===== src/rtl/sobel_pkg.sv =====
// sobel_pkg
// Shared definitions for the Sobel shift-window controller:
//   - pixel / word geometry of the shifter (16-bit pixels, 64-bit words)
//   - width of the beat/pause down-counter
//   - sequencer state encoding
//   - helper that converts a cycle count into a down-counter preset
package sobel_pkg;

  localparam int unsigned PIX_BITS     = 16;
  localparam int unsigned WORD_BITS    = 64;
  localparam int unsigned PIX_PER_WORD = WORD_BITS / PIX_BITS;

  // Wide enough for any practical BEATS/PAUSE setting.
  localparam int unsigned TIMER_W = 16;

  typedef enum logic [2:0] {
    ST_IDLE,
    ST_FETCH,
    ST_LOAD,
    ST_SHIFT,
    ST_PAUSE,
    ST_DONE
  } state_t;

  // The timer flags terminal count when it reaches zero, so a phase of
  // n cycles is preset to n-1. A zero-length phase is never loaded.
  function automatic logic [TIMER_W-1:0] timer_preset(input int unsigned n);
    return (n == 0) ? '0 : TIMER_W'(n - 1);
  endfunction

endpackage


===== src/rtl/sobel_beat_timer.sv =====
// sobel_beat_timer
// Loadable down-counter used by the sequencer to time the shift beats of a
// word and the idle pause that follows them.
// Ports:
//   clk     in   system clock
//   reset   in   asynchronous, active-high; clears the count
//   load    in   load 'value' into the counter (has priority over counting)
//   value   in   preset value (phase length minus one)
//   freeze  in   hold the count this cycle
//   tc      out  terminal count: counter is at zero
module sobel_beat_timer
  import sobel_pkg::*;
#(
  parameter int unsigned W = TIMER_W
) (
  input  logic         clk,
  input  logic         reset,
  input  logic         load,
  input  logic [W-1:0] value,
  input  logic         freeze,
  output logic         tc
);

  logic [W-1:0] count;

  always_ff @(posedge clk or posedge reset) begin
    if (reset) begin
      count <= '0;
    end else if (load) begin
      count <= value;
    end else if (!freeze && (count != '0)) begin
      count <= count - 1'b1;
    end
  end

  assign tc = (count == '0);

endmodule


===== src/rtl/sobel_shift_sequencer.sv =====
// sobel_shift_sequencer
// Handshaked, stall-aware scheduler for the Sobel shift-window datapath.
// For each 64-bit word set it requests the word from the line buffers,
// issues one load strobe and BEATS shift strobes (each one presenting a
// window), optionally idles PAUSE cycles, then advances the pixel address
// by one word until the word containing ENDADDRESS has been processed.
// Parameters:
//   STARTADDRESS  first pixel address of the frame range
//   ENDADDRESS    last pixel address of the frame range (inclusive)
//   BEATS         shift strobes per loaded word (must be >= 1)
//   PAUSE         idle cycles after the last shift of a word (0 allowed)
//   PIXW          pixel counter / address width
//   PIXPERWORD    pixels per 64-bit word
// Ports:
//   clk           in   system clock (shifter consumes strobes on falling edge)
//   reset         in   asynchronous, active-high
//   start         in   one-cycle pulse, begins a frame when idle
//   rdValid       in   line-buffer words for rdAddr are valid
//   stall         in   downstream cannot accept a window (registered source)
//   rdReq         out  request word set at rdAddr
//   rdAddr        out  pixel address of the requested word
//   loadEn        out  load low 64 bits of each shift buffer
//   shiftEn       out  shift each buffer one pixel toward MSB
//   outValid      out  window at the shifter top is valid this cycle
//   pixelCounter  out  address of the word currently in the window
//   busy          out  frame in progress
//   done          out  one-cycle pulse at frame end
module sobel_shift_sequencer
  import sobel_pkg::*;
#(
  parameter int unsigned STARTADDRESS = 0,
  parameter int unsigned ENDADDRESS   = 4194303,
  parameter int unsigned BEATS        = 3,
  parameter int unsigned PAUSE        = 1,
  parameter int unsigned PIXW         = 24,
  parameter int unsigned PIXPERWORD   = PIX_PER_WORD
) (
  input  logic            clk,
  input  logic            reset,
  input  logic            start,
  input  logic            rdValid,
  input  logic            stall,
  output logic            rdReq,
  output logic [PIXW-1:0] rdAddr,
  output logic            loadEn,
  output logic            shiftEn,
  output logic            outValid,
  output logic [PIXW-1:0] pixelCounter,
  output logic            busy,
  output logic            done
);

  state_t               state;
  state_t               state_next;
  logic [PIXW-1:0]      pc_next;

  logic                 timer_load;
  logic [TIMER_W-1:0]   timer_value;
  logic                 timer_freeze;
  logic                 timer_tc;

  logic [PIXW:0]        next_word;
  logic                 last_word;
  logic                 word_end;

  // End-of-range test is done one bit wider than the counter so a range
  // ending at the top of the address space cannot wrap back to zero.
  // An unaligned ENDADDRESS makes the word containing it the last one.
  assign next_word = {1'b0, pixelCounter} + (PIXW+1)'(PIXPERWORD);
  assign last_word = (next_word > (PIXW+1)'(ENDADDRESS));

  // The timer only runs while shifting (and not stalled) or pausing.
  assign timer_freeze = !(((state == ST_SHIFT) && !stall) || (state == ST_PAUSE));

  sobel_beat_timer #(
    .W (TIMER_W)
  ) u_beat_timer (
    .clk    (clk),
    .reset  (reset),
    .load   (timer_load),
    .value  (timer_value),
    .freeze (timer_freeze),
    .tc     (timer_tc)
  );

  always_ff @(posedge clk or posedge reset) begin
    if (reset) begin
      state        <= ST_IDLE;
      pixelCounter <= PIXW'(STARTADDRESS);
    end else begin
      state        <= state_next;
      pixelCounter <= pc_next;
    end
  end

  always_comb begin
    state_next  = state;
    pc_next     = pixelCounter;
    timer_load  = 1'b0;
    timer_value = '0;
    word_end    = 1'b0;
    rdReq       = 1'b0;
    loadEn      = 1'b0;
    shiftEn     = 1'b0;
    outValid    = 1'b0;
    done        = 1'b0;
    busy        = (state != ST_IDLE);

    unique case (state)
      ST_IDLE: begin
        if (start) begin
          pc_next    = PIXW'(STARTADDRESS);
          state_next = ST_FETCH;
        end
      end

      ST_FETCH: begin
        rdReq = 1'b1;
        if (rdValid) begin
          state_next = ST_LOAD;
        end
      end

      ST_LOAD: begin
        if (!stall) begin
          loadEn      = 1'b1;
          outValid    = 1'b1;
          timer_load  = 1'b1;
          timer_value = timer_preset(BEATS);
          state_next  = ST_SHIFT;
        end
      end

      ST_SHIFT: begin
        if (!stall) begin
          shiftEn  = 1'b1;
          outValid = 1'b1;
          // Terminal count here means this strobe is the word's last shift.
          if (timer_tc) begin
            if (PAUSE != 0) begin
              timer_load  = 1'b1;
              timer_value = timer_preset(PAUSE);
              state_next  = ST_PAUSE;
            end else begin
              word_end = 1'b1;
            end
          end
        end
      end

      ST_PAUSE: begin
        if (timer_tc) begin
          word_end = 1'b1;
        end
      end

      ST_DONE: begin
        done       = 1'b1;
        state_next = ST_IDLE;
      end

      default: begin
        state_next = ST_IDLE;
      end
    endcase

    // Shared end-of-word step, reached from the last shift or the last pause cycle.
    if (word_end) begin
      if (last_word) begin
        state_next = ST_DONE;
      end else begin
        pc_next    = pixelCounter + PIXW'(PIXPERWORD);
        state_next = ST_FETCH;
      end
    end
  end

  assign rdAddr = pixelCounter;

endmodule

===== config.mk =====
export PLATFORM = ihp-sg13g2
export DESIGN_NAME = sobel_shift_sequencer
export DESIGN_NICKNAME = d
export VERILOG_FILES = /design/src/rtl/sobel_pkg.sv /design/src/rtl/sobel_beat_timer.sv /design/src/rtl/sobel_shift_sequencer.sv
export SDC_FILE = /design/constraint.sdc
export NUM_CORES = 1
export LEC_CHECK = 0
export ABC_AREA = 1
export BUFFER_PORTS_ARGS = -buffer_cell sg13g2_buf_4
export CORE_MARGIN = 25
export CORE_UTILIZATION = 50
export CTS_CLUSTER_DIAMETER = 200
export DETAILED_ROUTE_END_ITERATION = 16
export PLACE_DENSITY = 0.76
export SYNTH_ARGS = -nofsm -noshare
export SYNTH_HDL_FRONTEND = slang
export SYNTH_SLANG_ARGS = --single-unit

===== constraint.sdc =====
create_clock -name clk -period 2.3 [get_ports clk]
set_input_delay 0.46 -clock clk [delete_from_list [all_inputs] [get_ports clk]]
set_output_delay 0.46 -clock clk [all_outputs]
set_load 0.03 [all_outputs]

After elaboration in Yosys (flattened, before gate mapping)

Index checks and enable logic that the tools add are counted.

Equality and inequality tests: 11
Add/subtract/negate cells: 3
Reduce and logical (&&, ||, !) cells: 11
Muxes and demuxes: 26
$lt $le $gt $ge: 1

Operators by type and width:

| kind                                                                               | number |
|---|---|
| 24-bit two-way mux                                                                 | 4 |
| 16-bit two-way mux                                                                 | 2 |
| 24-bit by 3-bit adder with 25-bit output (second input constant)                   | 1 |
| 25-bit by 22-bit greater-than comparator with 1-bit output (second input constant) | 1 |
| 24-bit by 3-bit adder with 24-bit output (second input constant)                   | 1 |
| 3-bit two-way mux                                                                  | 7 |
| 16-bit logical NOT                                                                 | 1 |
| 16-bit nonzero test                                                                | 1 |
| 16-bit by 1-bit subtractor with 16-bit output (second input constant)              | 1 |
| 3-bit inequality test (second input constant)                                      | 5 |
| 3-bit case mux with 5 select lines                                                 | 1 |
| 1-bit two-way mux                                                                  | 9 |
| 3-bit by 2-bit equality test with 1-bit output (second input constant)             | 2 |
| 3-bit equality test (second input constant)                                        | 2 |
| 6-bit AND reduction                                                                | 1 |
| 2-bit two-way mux                                                                  | 2 |
| 3-bit by 1-bit equality test with 1-bit output (second input constant)             | 1 |
| 3-bit logical NOT                                                                  | 1 |
| 3-bit nonzero test                                                                 | 1 |
| 1-bit logical AND                                                                  | 2 |
| 2-bit inequality test (second input constant)                                      | 1 |
| 1-bit case mux with 2 select lines                                                 | 1 |
| 2-bit nonzero test                                                                 | 1 |
| 2-bit OR reduction                                                                 | 1 |
| 2 further kinds                                                                    | 2 |

Input bits: 5
Flip-flop bits (word level): 43
Output and inout bits: 54

Longest topological paths before layout

Gate-level depths: netlist of the first run.

Depth after elaboration: 6
Mapped depth: 14

Cells and area by module

From an unflattened synthesis of the first run, not the netlist that was laid out.

Cell total of the unflattened synthesis: 354
Area total of the unflattened synthesis: 4,595.6 um2

Modules (own cells, without submodules):

| module                | cells an instance | times used | area an instance (um2) | seq. area each (um2) |
|---|---|---|---|---|
| sobel_shift_sequencer | 181               | 1          | 2,578.1                | 1,322.7 |
| sobel_beat_timer      | 173               | 1          | 2,017.6                | 783.8 |

Least setup slack after synthesis of the first run

OpenSTA, ideal clock, no wires.

Path kind: register to register
Start point: register u_beat_timer.count[0]
End point: register pixelCounter[21]
Cell stages (with the launch flop): 14
Clock period less this slack: 2.029 ns
Path buffers: 0
Data required time: 2.183 ns
Setup slack: 0.271 ns
Library setup time: 0.117 ns
Arrival time: 1.911 ns
Cell sequence: dfrbpq_1 > nor2_2 > nand4_1 > nor3_2 > nand4_1 > nor3_2 > nand4_1 > nor3_2 > nand4_1 > nor3_2 > nand4_1 > nor2_2 > nand2_1 > nand2_1

Longest elaborated chain between the ends: 4

Ends and longest elaborated chain:

| element                | RTL line                     | text |
|---|---|---|
| from (decl)            | sobel_beat_timer.sv:24       | `logic [W-1:0] count;` |
| from (signal assigned) | sobel_beat_timer.sv:30       | `count <= value;` |
| from (signal assigned) | sobel_beat_timer.sv:32       | `count <= count - 1'b1;` |
| 16-bit logical NOT     | sobel_beat_timer.sv:36       | `assign tc = (count == '0);` |
| 1-bit two-way mux      | sobel_shift_sequencer.sv:152 | `if (timer_tc) begin` |
| 1-bit two-way mux      | sobel_shift_sequencer.sv:109 | `unique case (state)` |
| 24-bit two-way mux     | sobel_shift_sequencer.sv:168 | `if (word_end) begin` |
| net pc_next[21]        | sobel_shift_sequencer.sv:55  | `logic [PIXW-1:0] pc_next;` |
| to (signal assigned)   | sobel_shift_sequencer.sv:89  | `pixelCounter <= PIXW'(STARTADDRESS);` |
| to (signal assigned)   | sobel_shift_sequencer.sv:92  | `pixelCounter <= pc_next;` |
| to (decl)              | sobel_shift_sequencer.sv:48  | `output logic [PIXW-1:0] pixelCounter,` |

The timed path passes the listed nets, and every way through them passes these cells.
A chain may end at the register's enable or synchronous reset.

Final worst setup path of the first run

Start point: register u_beat_timer.count[0]
End point: register pixelCounter[19]

Same word-level chain as after synthesis.

==> results of run 1 <==
power breakdown:
| group | switching [mW] | internal [mW] |
|---|---|---|
| Clock | 0.165 | 0.150 |
| Combinational | 0.361 | 0.182 |
| Sequential | 0.0576 | 1.20 |
| Total | 0.584 | 1.54 |
timing repair:
item | CTS | global route
endpoints found under the setup margin | 0 | 9
setup buffers | 0 | 5
gates resized for setup | 0 | 2
sequential cells by signal, indices dropped and copies added (netlist names):
name and count:
state 3, u_beat_timer.count 16, pixelCounter 24
kinds of logic (layout without fill, tap and decap cells):
family | after synthesis | count (layout) | synth area share
and+or+nand+nor | 125 | 125 | 0.257
buffers and inverters | 80 | 148 | 0.115
AOI/OAI and AO/OA | 56 | 56 | 0.126
DFF | 43 | 43 | 0.502
metal layers:
metal	vias up	routed length (um)
Metal1	1134	-
Metal2	1007	4310
Metal3	25	4100
Metal4	3	120
Metal5	-	9
layout make-up:
class / count / area [um2]
Fill cell: 403 / 2740
Clock buffer: 9 / 131
Sequential cell: 43 / 2110
Inverter: 53 / 288
Multi-Input combinational cell: 181 / 1620
Timing Repair Buffer: 81 / 1010
Clock inverter: 5 / 27.2
cell usage in the layout (no fill, tap or decap), types with 3 or more instances in the layout:
master    instances
buf_1            21
dfrbpq_1         43
nand2_1          36
nand3_1          11
nand4_1           9
inv_1            58
o21ai_1          27
nor3_2            8
a21oi_1          21
nor2b_1           8
buf_4            67
a22oi_1           5
nor3_1           13
nand2b_1          3
nor2_1           31
worst max-delay path: stages (launching register included):
cell      delay, ps
dfrbpq_1        210
nor2_2          110
nand4_1         160
nor3_2          100
buf_1           130
nand3_1         140
nor3_2          140
nand3_1         150
nor3_2          110
nand4_1         190
nor3_2          140
nand3_1         120
nor3_2          140
nand3_1         110
a21oi_1          80
worst max path at each step:
stage                        to  depth (start not counted)  slack (ps)
6_report       pixelCounter[19]                         14         170
5_1_grt        pixelCounter[19]                         14         -30
4_1_cts        pixelCounter[19]                         14          70
3_5_place_dp   pixelCounter[19]                         14         110
3_3_place_gp   pixelCounter[19]                         14         150
2_1_floorplan  pixelCounter[21]                         13         270
through the flow:
stage                     cells  setup TNS, ps  setup slack [ps]
after CTS                   367              0              69.2
after global placement      353              0               152
after global routing        372          -30.4             -30.4
after detailed placement    353              0               113
after floorplan             304              0               271
final                       372              0               170
==> results.sh, run 1 <==
export IMPL_status="completed"
export IMPL_synth_top_cells_by_count="inv_1, dfrbpq_1, nand2_1"
export IMPL_grt_first_pass_wirelength_mm=13.4
export IMPL_area_growth_pct=23.5
export IMPL_synth_area_per_cell_um2=13.8
export IMPL_htreeDepth=3
export IMPL_port_buffers=58
export IMPL_rsz0062_at_grt="true"
export IMPL_min_period_ps=2130
export IMPL_ys_ff_latch=43
export IMPL_rr_endpoint="pixelCounter[19]"
export IMPL_hold_buffers=0
export IMPL_cp_end_kind="flip-flop"
export IMPL_startpoint="u_beat_timer.count[0]"
export IMPL_vias_per_cell=5.83
export IMPL_p_total_mw=2.12
export IMPL_slew_limit_headroom=0.861
export IMPL_grt_ovfl_total=0
export IMPL_setup_viol=0
export IMPL_clock_latency_ps=230
export IMPL_synth_area_mm2=0.00420
export IMPL_crit_fanout=5
export IMPL_fmax_mhz=470
export IMPL_cts_root_buf="buf_4"
export IMPL_p_per_area_mw_per_mm2=409
export IMPL_hpwl_mm=6.93
export IMPL_finalHoldWorstSlack_ps=299
export IMPL_yosysTopAreaCellShare=0.502
export IMPL_drt_pass1_iterations=4
export IMPL_taps=0
export IMPL_ys_seq_area_frac=0.502
export IMPL_yosysWarnings=1
export IMPL_ios=59
export IMPL_busiest_layer="Metal2"
export IMPL_hold_path_class="flip-flop to flip-flop"
export IMPL_use_metal3=0.101
export IMPL_diodes=0
export IMPL_cts_tree="built"
export IMPL_yosys_cell_types_count=19
export IMPL_fin_skew_ps=6.63
export IMPL_antenna_found_initial=0
export IMPL_worstHoldPathCells=1
export IMPL_rr_worst_depth=14
export IMPL_start_util=0.530
export IMPL_die_area_mm2=0.0201
export IMPL_slew_viol_final=0
export IMPL_crit_arrival_ps=2230
export IMPL_wl_mm=8.53
export IMPL_die_h_um=142
export IMPL_r2r_setup_slack_ps=170
export IMPL_clk_path_buf_depth=2
export IMPL_holdPathEnd="pixelCounter[1]"
export IMPL_first_global_vias=2220
export IMPL_peakVddDrop_mv=5.65
export IMPL_synth_most_common_cell="inv_1"
export IMPL_grt_use_metal4=0.000700
export IMPL_worst_pin_slew_ps=349
export IMPL_cts_made_buffers=9
export IMPL_rr_startpoint="u_beat_timer.count[0]"
export IMPL_path_class="flip-flop to flip-flop"
export IMPL_num_rows=23
export IMPL_grt_max_degree=9
export IMPL_ys_top_cells_by_area="dfrbpq_1, inv_1, nand2_1"
export IMPL_hp_start="pixelCounter[1]"
export IMPL_drv_fanout=0
export IMPL_postRouteAntennaNets=0
export IMPL_fin_area_mm2=0.00519
export IMPL_utilization=0.654
export IMPL_dr_first_iter_drc_count=139
export IMPL_vias=2169
export IMPL_routedWlPerCell_um=22.9
export IMPL_cts_clk_slew_worst_paths_ps=40
export IMPL_crit_required_ps=2400
export IMPL_finalCritPeriodShare=0.926
export IMPL_post_dp_cell_area_mm2=0.00498
export IMPL_synth_area_leader_cell="dfrbpq_1"
export IMPL_cap_viol_max_count=0
export IMPL_drive_gt1_frac=0.212
export IMPL_synth_cells=304
export IMPL_grt_usage=0.0597
export IMPL_power_leakage_nw=203
export IMPL_die_x_um=142
export IMPL_synth_ff_type="dfrbpq_1"
export IMPL_hold_viol_final=0
export IMPL_nNetsFinal=374
export IMPL_routabilityCongestion=0.513
export IMPL_worstSetupStartpointType="flip-flop"
export IMPL_core_area_mm2=0.00793
export IMPL_cts_sinks=43
export IMPL_grtUsagemetal2=0.141
export IMPL_drc_errors=0
export IMPL_synth_net_count=309
Power figures use the tool's default switching activity.
==> run 2, diff against run 1 <==
--- a/config.mk
+++ b/config.mk
@@ -6,12 +6,15 @@
 export NUM_CORES = 1
 export LEC_CHECK = 0
 export ABC_AREA = 1
+export ABC_CLOCK_PERIOD_IN_PS = 2300
 export BUFFER_PORTS_ARGS = -buffer_cell sg13g2_buf_4
+export CORE_ASPECT_RATIO = 1.25
 export CORE_MARGIN = 25
 export CORE_UTILIZATION = 50
 export CTS_CLUSTER_DIAMETER = 200
 export DETAILED_ROUTE_END_ITERATION = 16
 export PLACE_DENSITY = 0.76
+export REMOVE_ABC_BUFFERS = 1
 export SYNTH_ARGS = -nofsm -noshare
 export SYNTH_HDL_FRONTEND = slang
 export SYNTH_SLANG_ARGS = --single-unit
==> run 2 against run 1 <==
  * Final area grew 0.52%
  * Non-clock buffer count grew 4
  * Via count shrank 0.46%
  * Sequential cell count is the same
  * Largest cell class unchanged
  * Highest routed layer is now Metal4
==> results.sh, run 2 (same netlist as run 1, synthesis figures left out) <==
export IMPL_crit_fanout=5
export IMPL_slew_limit_headroom=0.886
export IMPL_nNetsFinal=378
export IMPL_reg_top3="pixelCounter: 24 flops, u_beat_timer.count: 16 flops, state: 3 flops"
export IMPL_min_period_ps=2170
export IMPL_first_global_vias=2113
export IMPL_cap_viol_max_count=0
export IMPL_final_common_cell="buf_4"
export IMPL_hpwl_mm=6.72
export IMPL_ios=59
export IMPL_worst_pin_slew_ps=285
export IMPL_taps=0
export IMPL_core_area_mm2=0.00797
export IMPL_drt_pass1_iterations=4
export IMPL_cpMostUsedCell="nor3_2"
export IMPL_utilization=0.654
export IMPL_cp_num_buf_inv=0
export IMPL_crit_chain="nor2_2 -> nand4_1 -> nor3_2 -> nand3_1 -> nor3_2 -> nand3_1 -> nor3_2 -> nand4_1 -> nor3_2 -> nand3_1 -> nor3_2 -> nand3_1 -> a21oi_1"
export IMPL_finalCritPeriodShare=0.942
export IMPL_clk_path_buf_depth=2
export IMPL_r2r_setup_slack_ps=130
export IMPL_drv_fanout=0
export IMPL_grt_first_pass_wirelength_mm=13.2
export IMPL_grt_ovfl_total=0
export IMPL_wl_mm=8.36
export IMPL_path_class="flip-flop to flip-flop"
export IMPL_postRouteAntennaNets=0
export IMPL_area_growth_pct=24.2
export IMPL_diodes=0
export IMPL_peakVddDrop_mv=2.59
export IMPL_hold_viol_final=0
export IMPL_hold_buffers=0
export IMPL_die_x_um=132
export IMPL_crit_required_ps=2400
export IMPL_slowest_stage="dfrbpq_1"
export IMPL_port_buffers=58
export IMPL_setup_viol=0
export IMPL_worstSetupStartpointType="flip-flop"
export IMPL_cts_sinks=43
export IMPL_final_cell_mix="buf_4, inv_1, dfrbpq_1"
export IMPL_routedWlPerCell_um=22.2
export IMPL_drc_errors=0
export IMPL_start_util=0.527
export IMPL_grt_usage=0.0580
export IMPL_cts_clk_slew_worst_paths_ps=40
export IMPL_antenna_found_initial=0
export IMPL_largest_register="pixelCounter"
export IMPL_cts_root_buf="buf_4"
export IMPL_fin_skew_ps=5.58
export IMPL_p_per_area_mw_per_mm2=405
export IMPL_power_leakage_nw=203
export IMPL_p_total_mw=2.11
export IMPL_die_h_um=152
export IMPL_crit_arrival_ps=2270
export IMPL_hold_path_class="flip-flop to flip-flop"
export IMPL_status="completed"
export IMPL_num_rows=26
export IMPL_die_area_mm2=0.0201
export IMPL_dr_first_iter_drc_count=143
export IMPL_htreeDepth=3
export IMPL_drive_gt1_frac=0.207
export IMPL_slew_viol_final=0
export IMPL_vias=2159
export IMPL_routabilityCongestion=0.512
export IMPL_cpPeakStageDelay_ps=210
export IMPL_largest_register_ffs=24
export IMPL_fmax_mhz=462
export IMPL_clock_latency_ps=230
export IMPL_vias_per_cell=5.74
export IMPL_cts_tree="built"
export IMPL_grt_max_degree=9
export IMPL_critical_path_top_delay_family="simple AND/OR/NAND/NOR gates"
export IMPL_cp_end_kind="flip-flop"
export IMPL_cts_made_buffers=9
-- run 2: worst reg2reg max path, delay by kind of cell (launching register included) --
family	cells	stage delay [ps]
AND/OR/NAND/NOR	12	1770
flip-flops	1	210
AO/OA/AOI/OAI	1	80
-- run 2: path summary, 6_finish.rpt --
path / end / start / cells after the start
min in group asynchronous: pixelCounter[21] / reset / 2
max: pixelCounter[19] / u_beat_timer.count[0] / 13
min reg2reg: pixelCounter[0] / pixelCounter[0] / 1
max reg2reg: pixelCounter[19] / u_beat_timer.count[0] / 13
max in group asynchronous: pixelCounter[12] / reset / 4
min: pixelCounter[0] / pixelCounter[0] / 1
-- run 2: metal layers --
layer / routed length, um / up-vias / GRT usage
Metal1: - / 1142 / -
Metal2: 4820 / 966 / 0.160
Metal3: 3310 / 51 / 0.0807
Metal4: 225 / 0 / 0
Metal5: 0 / - / 0
-- run 2: layout make-up --
type / count / area [um2]
Fill cell: 418 / 2760
Clock buffer: 9 / 131
Inverter: 53 / 288
Multi-Input combinational cell: 181 / 1620
Timing Repair Buffer: 85 / 1040
Clock inverter: 5 / 27.2
Sequential cell: 43 / 2110
-- run 2: timing repair --
action                     CTS  global route
setup buffers                0            10
resized for setup            0             2
setup endpoints to repair    0            10
-- run 2: per-stage QoR --
stage                     TNS, ps  setup WS (ps)  cell area [um2]  hold WS, ps  instances
final                           0            133             5220          301        376
after global routing        -98.4          -38.0             5220          317        376
after CTS                       0           21.7             5130          305        366
after detailed placement        0           29.8             4970          292        352
after global placement          0           70.7             4970          284        352
after floorplan                 0            264             4000          280        277
-- run 2: power by group --
| group | switching (mW) | total, mW | internal [mW] |
|---|---|---|---|
| combinational | 0.349 | 0.535 | 0.186 |
| clock | 0.168 | 0.318 | 0.150 |
| sequential | 0.0550 | 1.26 | 1.20 |
| total | 0.572 | 2.11 | 1.54 |
==> run 3, diff against run 2 <==
--- a/config.mk
+++ b/config.mk
@@ -13,6 +13,7 @@
 export CORE_UTILIZATION = 50
 export CTS_CLUSTER_DIAMETER = 200
 export DETAILED_ROUTE_END_ITERATION = 16
+export MAX_ROUTING_LAYER = Metal4
 export PLACE_DENSITY = 0.76
 export REMOVE_ABC_BUFFERS = 1
 export SYNTH_ARGS = -nofsm -noshare
==> run 3 against run 2 <==
  * Core utilization is the same
  * Total power grew 0.12%
  * Critical path depth is the same
  * Sequential cell count unchanged
  * Wire length rose by 0.31%
  * Non-clock buffer count is the same
  * Largest cell class unchanged
  * Highest routed layer unchanged
==> results.sh, run 3 (same netlist as run 1, synthesis figures left out) <==
export IMPL_drc_errors=0
export IMPL_largest_register_ffs=24
export IMPL_vias=2178
export IMPL_switchingPower_mw=0.574
export IMPL_p_total_mw=2.11
export IMPL_r2r_setup_slack_ps=130
export IMPL_reg_top3="pixelCounter: 24 flops, u_beat_timer.count: 16 flops, state: 3 flops"
export IMPL_wl_metal2_mm=4.88
export IMPL_p_comb_frac=0.254
export IMPL_slew_limit_headroom=0.877
export IMPL_worst_pin_slew_ps=307
export IMPL_cp_end_kind="flip-flop"
export IMPL_wl_metal3_mm=3.32
export IMPL_dr_first_iter_drc_count=145
export IMPL_cts_made_buffers=9
export IMPL_final_cell_count_no_fill=376
export IMPL_hp_start="pixelCounter[0]"
export IMPL_internal_power_mw=1.54
export IMPL_fmax_mhz=460
export IMPL_die_h_um=152
export IMPL_htreeDepth=3
export IMPL_final_common_cell="buf_4"
export IMPL_wl_mm=8.39
export IMPL_drt_pass1_iterations=4
export IMPL_cap_viol_max_count=0
export IMPL_crit_arrival_ps=2270
export IMPL_grt_ovfl_total=0
export IMPL_grt_usage=0.0804
export IMPL_hold_path_class="flip-flop to flip-flop"
export IMPL_grt_first_pass_wirelength_mm=13.3
export IMPL_highest_layer="Metal4"
export IMPL_power_leakage_nw=203
export IMPL_worstHoldPathCells=1
export IMPL_rr_worst_depth=13
export IMPL_grt_max_degree=9
export IMPL_clk_path_buf_depth=2
export IMPL_wl_metal4_um=188
export IMPL_hpwl_mm=6.72
export IMPL_area_growth_pct=24.2
export IMPL_startpoint="u_beat_timer.count[0]"
export IMPL_port_buffers=58
export IMPL_crit_required_ps=2400
export IMPL_taps=0
export IMPL_first_global_vias=2127
export IMPL_utilization=0.654
export IMPL_cts_tree="built"
export IMPL_die_area_mm2=0.0201
export IMPL_die_x_um=132
export IMPL_clock_latency_ps=230
export IMPL_final_cell_mix="buf_4, inv_1, dfrbpq_1"
export IMPL_postRouteAntennaNets=0
export IMPL_fillers=418
export IMPL_start_util=0.527
export IMPL_setup_viol=0
export IMPL_status="completed"
export IMPL_finalHoldWorstSlack_ps=301
export IMPL_routabilityCongestion=0.634
export IMPL_peakVddDrop_mv=2.60
export IMPL_path_class="flip-flop to flip-flop"
export IMPL_largest_register="pixelCounter"
export IMPL_antenna_found_initial=0
export IMPL_clock_power_share=0.151
export IMPL_seqPwrFrac=0.596
export IMPL_cts_sinks=43
export IMPL_slew_viol_final=0
export IMPL_nNetsFinal=378
export IMPL_cts_root_buf="buf_4"
export IMPL_p_per_area_mw_per_mm2=405
export IMPL_ios=59
export IMPL_hold_buffers=0
export IMPL_min_period_ps=2170
export IMPL_vias_per_cell=5.79
export IMPL_hold_viol_final=0
export IMPL_swShare=0.272
export IMPL_worstSetupStartpointType="flip-flop"
export IMPL_drive_gt1_frac=0.207
export IMPL_drv_fanout=0
export IMPL_rr_startpoint="u_beat_timer.count[0]"
export IMPL_num_rows=26
export IMPL_fin_skew_ps=6.26
export IMPL_finalCritPeriodShare=0.945
export IMPL_diodes=0
export IMPL_dp_cells=352
export IMPL_cts_clk_slew_worst_paths_ps=40
export IMPL_core_area_mm2=0.00797
export IMPL_crit_fanout=5
export IMPL_routedWlPerCell_um=22.3
==> run 3: cell type report <==
cell class                 count  area [um2]  area share
clock buffer                   9         131      0.0250
multi-input combinational    181        1620       0.311
clock inverter                 5        27.2     0.00522
timing repair buffer          85        1040       0.199
inverter                      53         288      0.0553
sequential                    43        2110       0.404
==> run 3: path summary, 6_finish.rpt <==
path	to
max	pixelCounter[19]
min	pixelCounter[0]
max reg2reg	pixelCounter[19]
min reg2reg	pixelCounter[0]
max in group asynchronous	pixelCounter[12]
min in group asynchronous	pixelCounter[21]
==> run 3: layer usage <==
layer   GRT usage  vias up
Metal5          -        -
Metal4          0        0
Metal3     0.0805       55
Metal2      0.161      979
Metal1          -     1144
==> run 3: power groups by stage <==
stage          logic [mW]  clock network (mW)  registers [mW]
6_report            0.536               0.319            1.26
5_1_grt             0.604               0.359            1.27
4_1_cts             0.523               0.326            1.26
3_5_place_dp        0.521                   0            1.27
3_3_place_gp        0.513                   0            1.27
2_1_floorplan       0.355                   0            1.26
==> run 3: per-stage QoR <==
stage / setup slack [ps] / area, um2 / TNS (ps)
4_1_cts: 21.7 / 5130 / 0
2_1_floorplan: 264 / 4000 / 0
3_3_place_gp: 70.7 / 4970 / 0
6_report: 127 / 5220 / 0
3_5_place_dp: 29.8 / 4970 / 0
5_1_grt: -38.0 / 5220 / -98.5
==> run 3: critical path: stages (launching register included) <==
cell      delay, ps
dfrbpq_1        210
nor2_2          100
nand4_1         160
nor3_2          180
nand3_1         200
nor3_2          160
nand3_1         150
nor3_2          120
nand4_1         180
nor3_2          120
nand3_1         120
nor3_2          160
nand3_1         110
a21oi_1          80
==> run 3: timing repair <==
action                                  in CTS  in global routing
resized for setup                            0                  2
endpoints found under the setup margin       0                 10
setup buffers                                0                 10
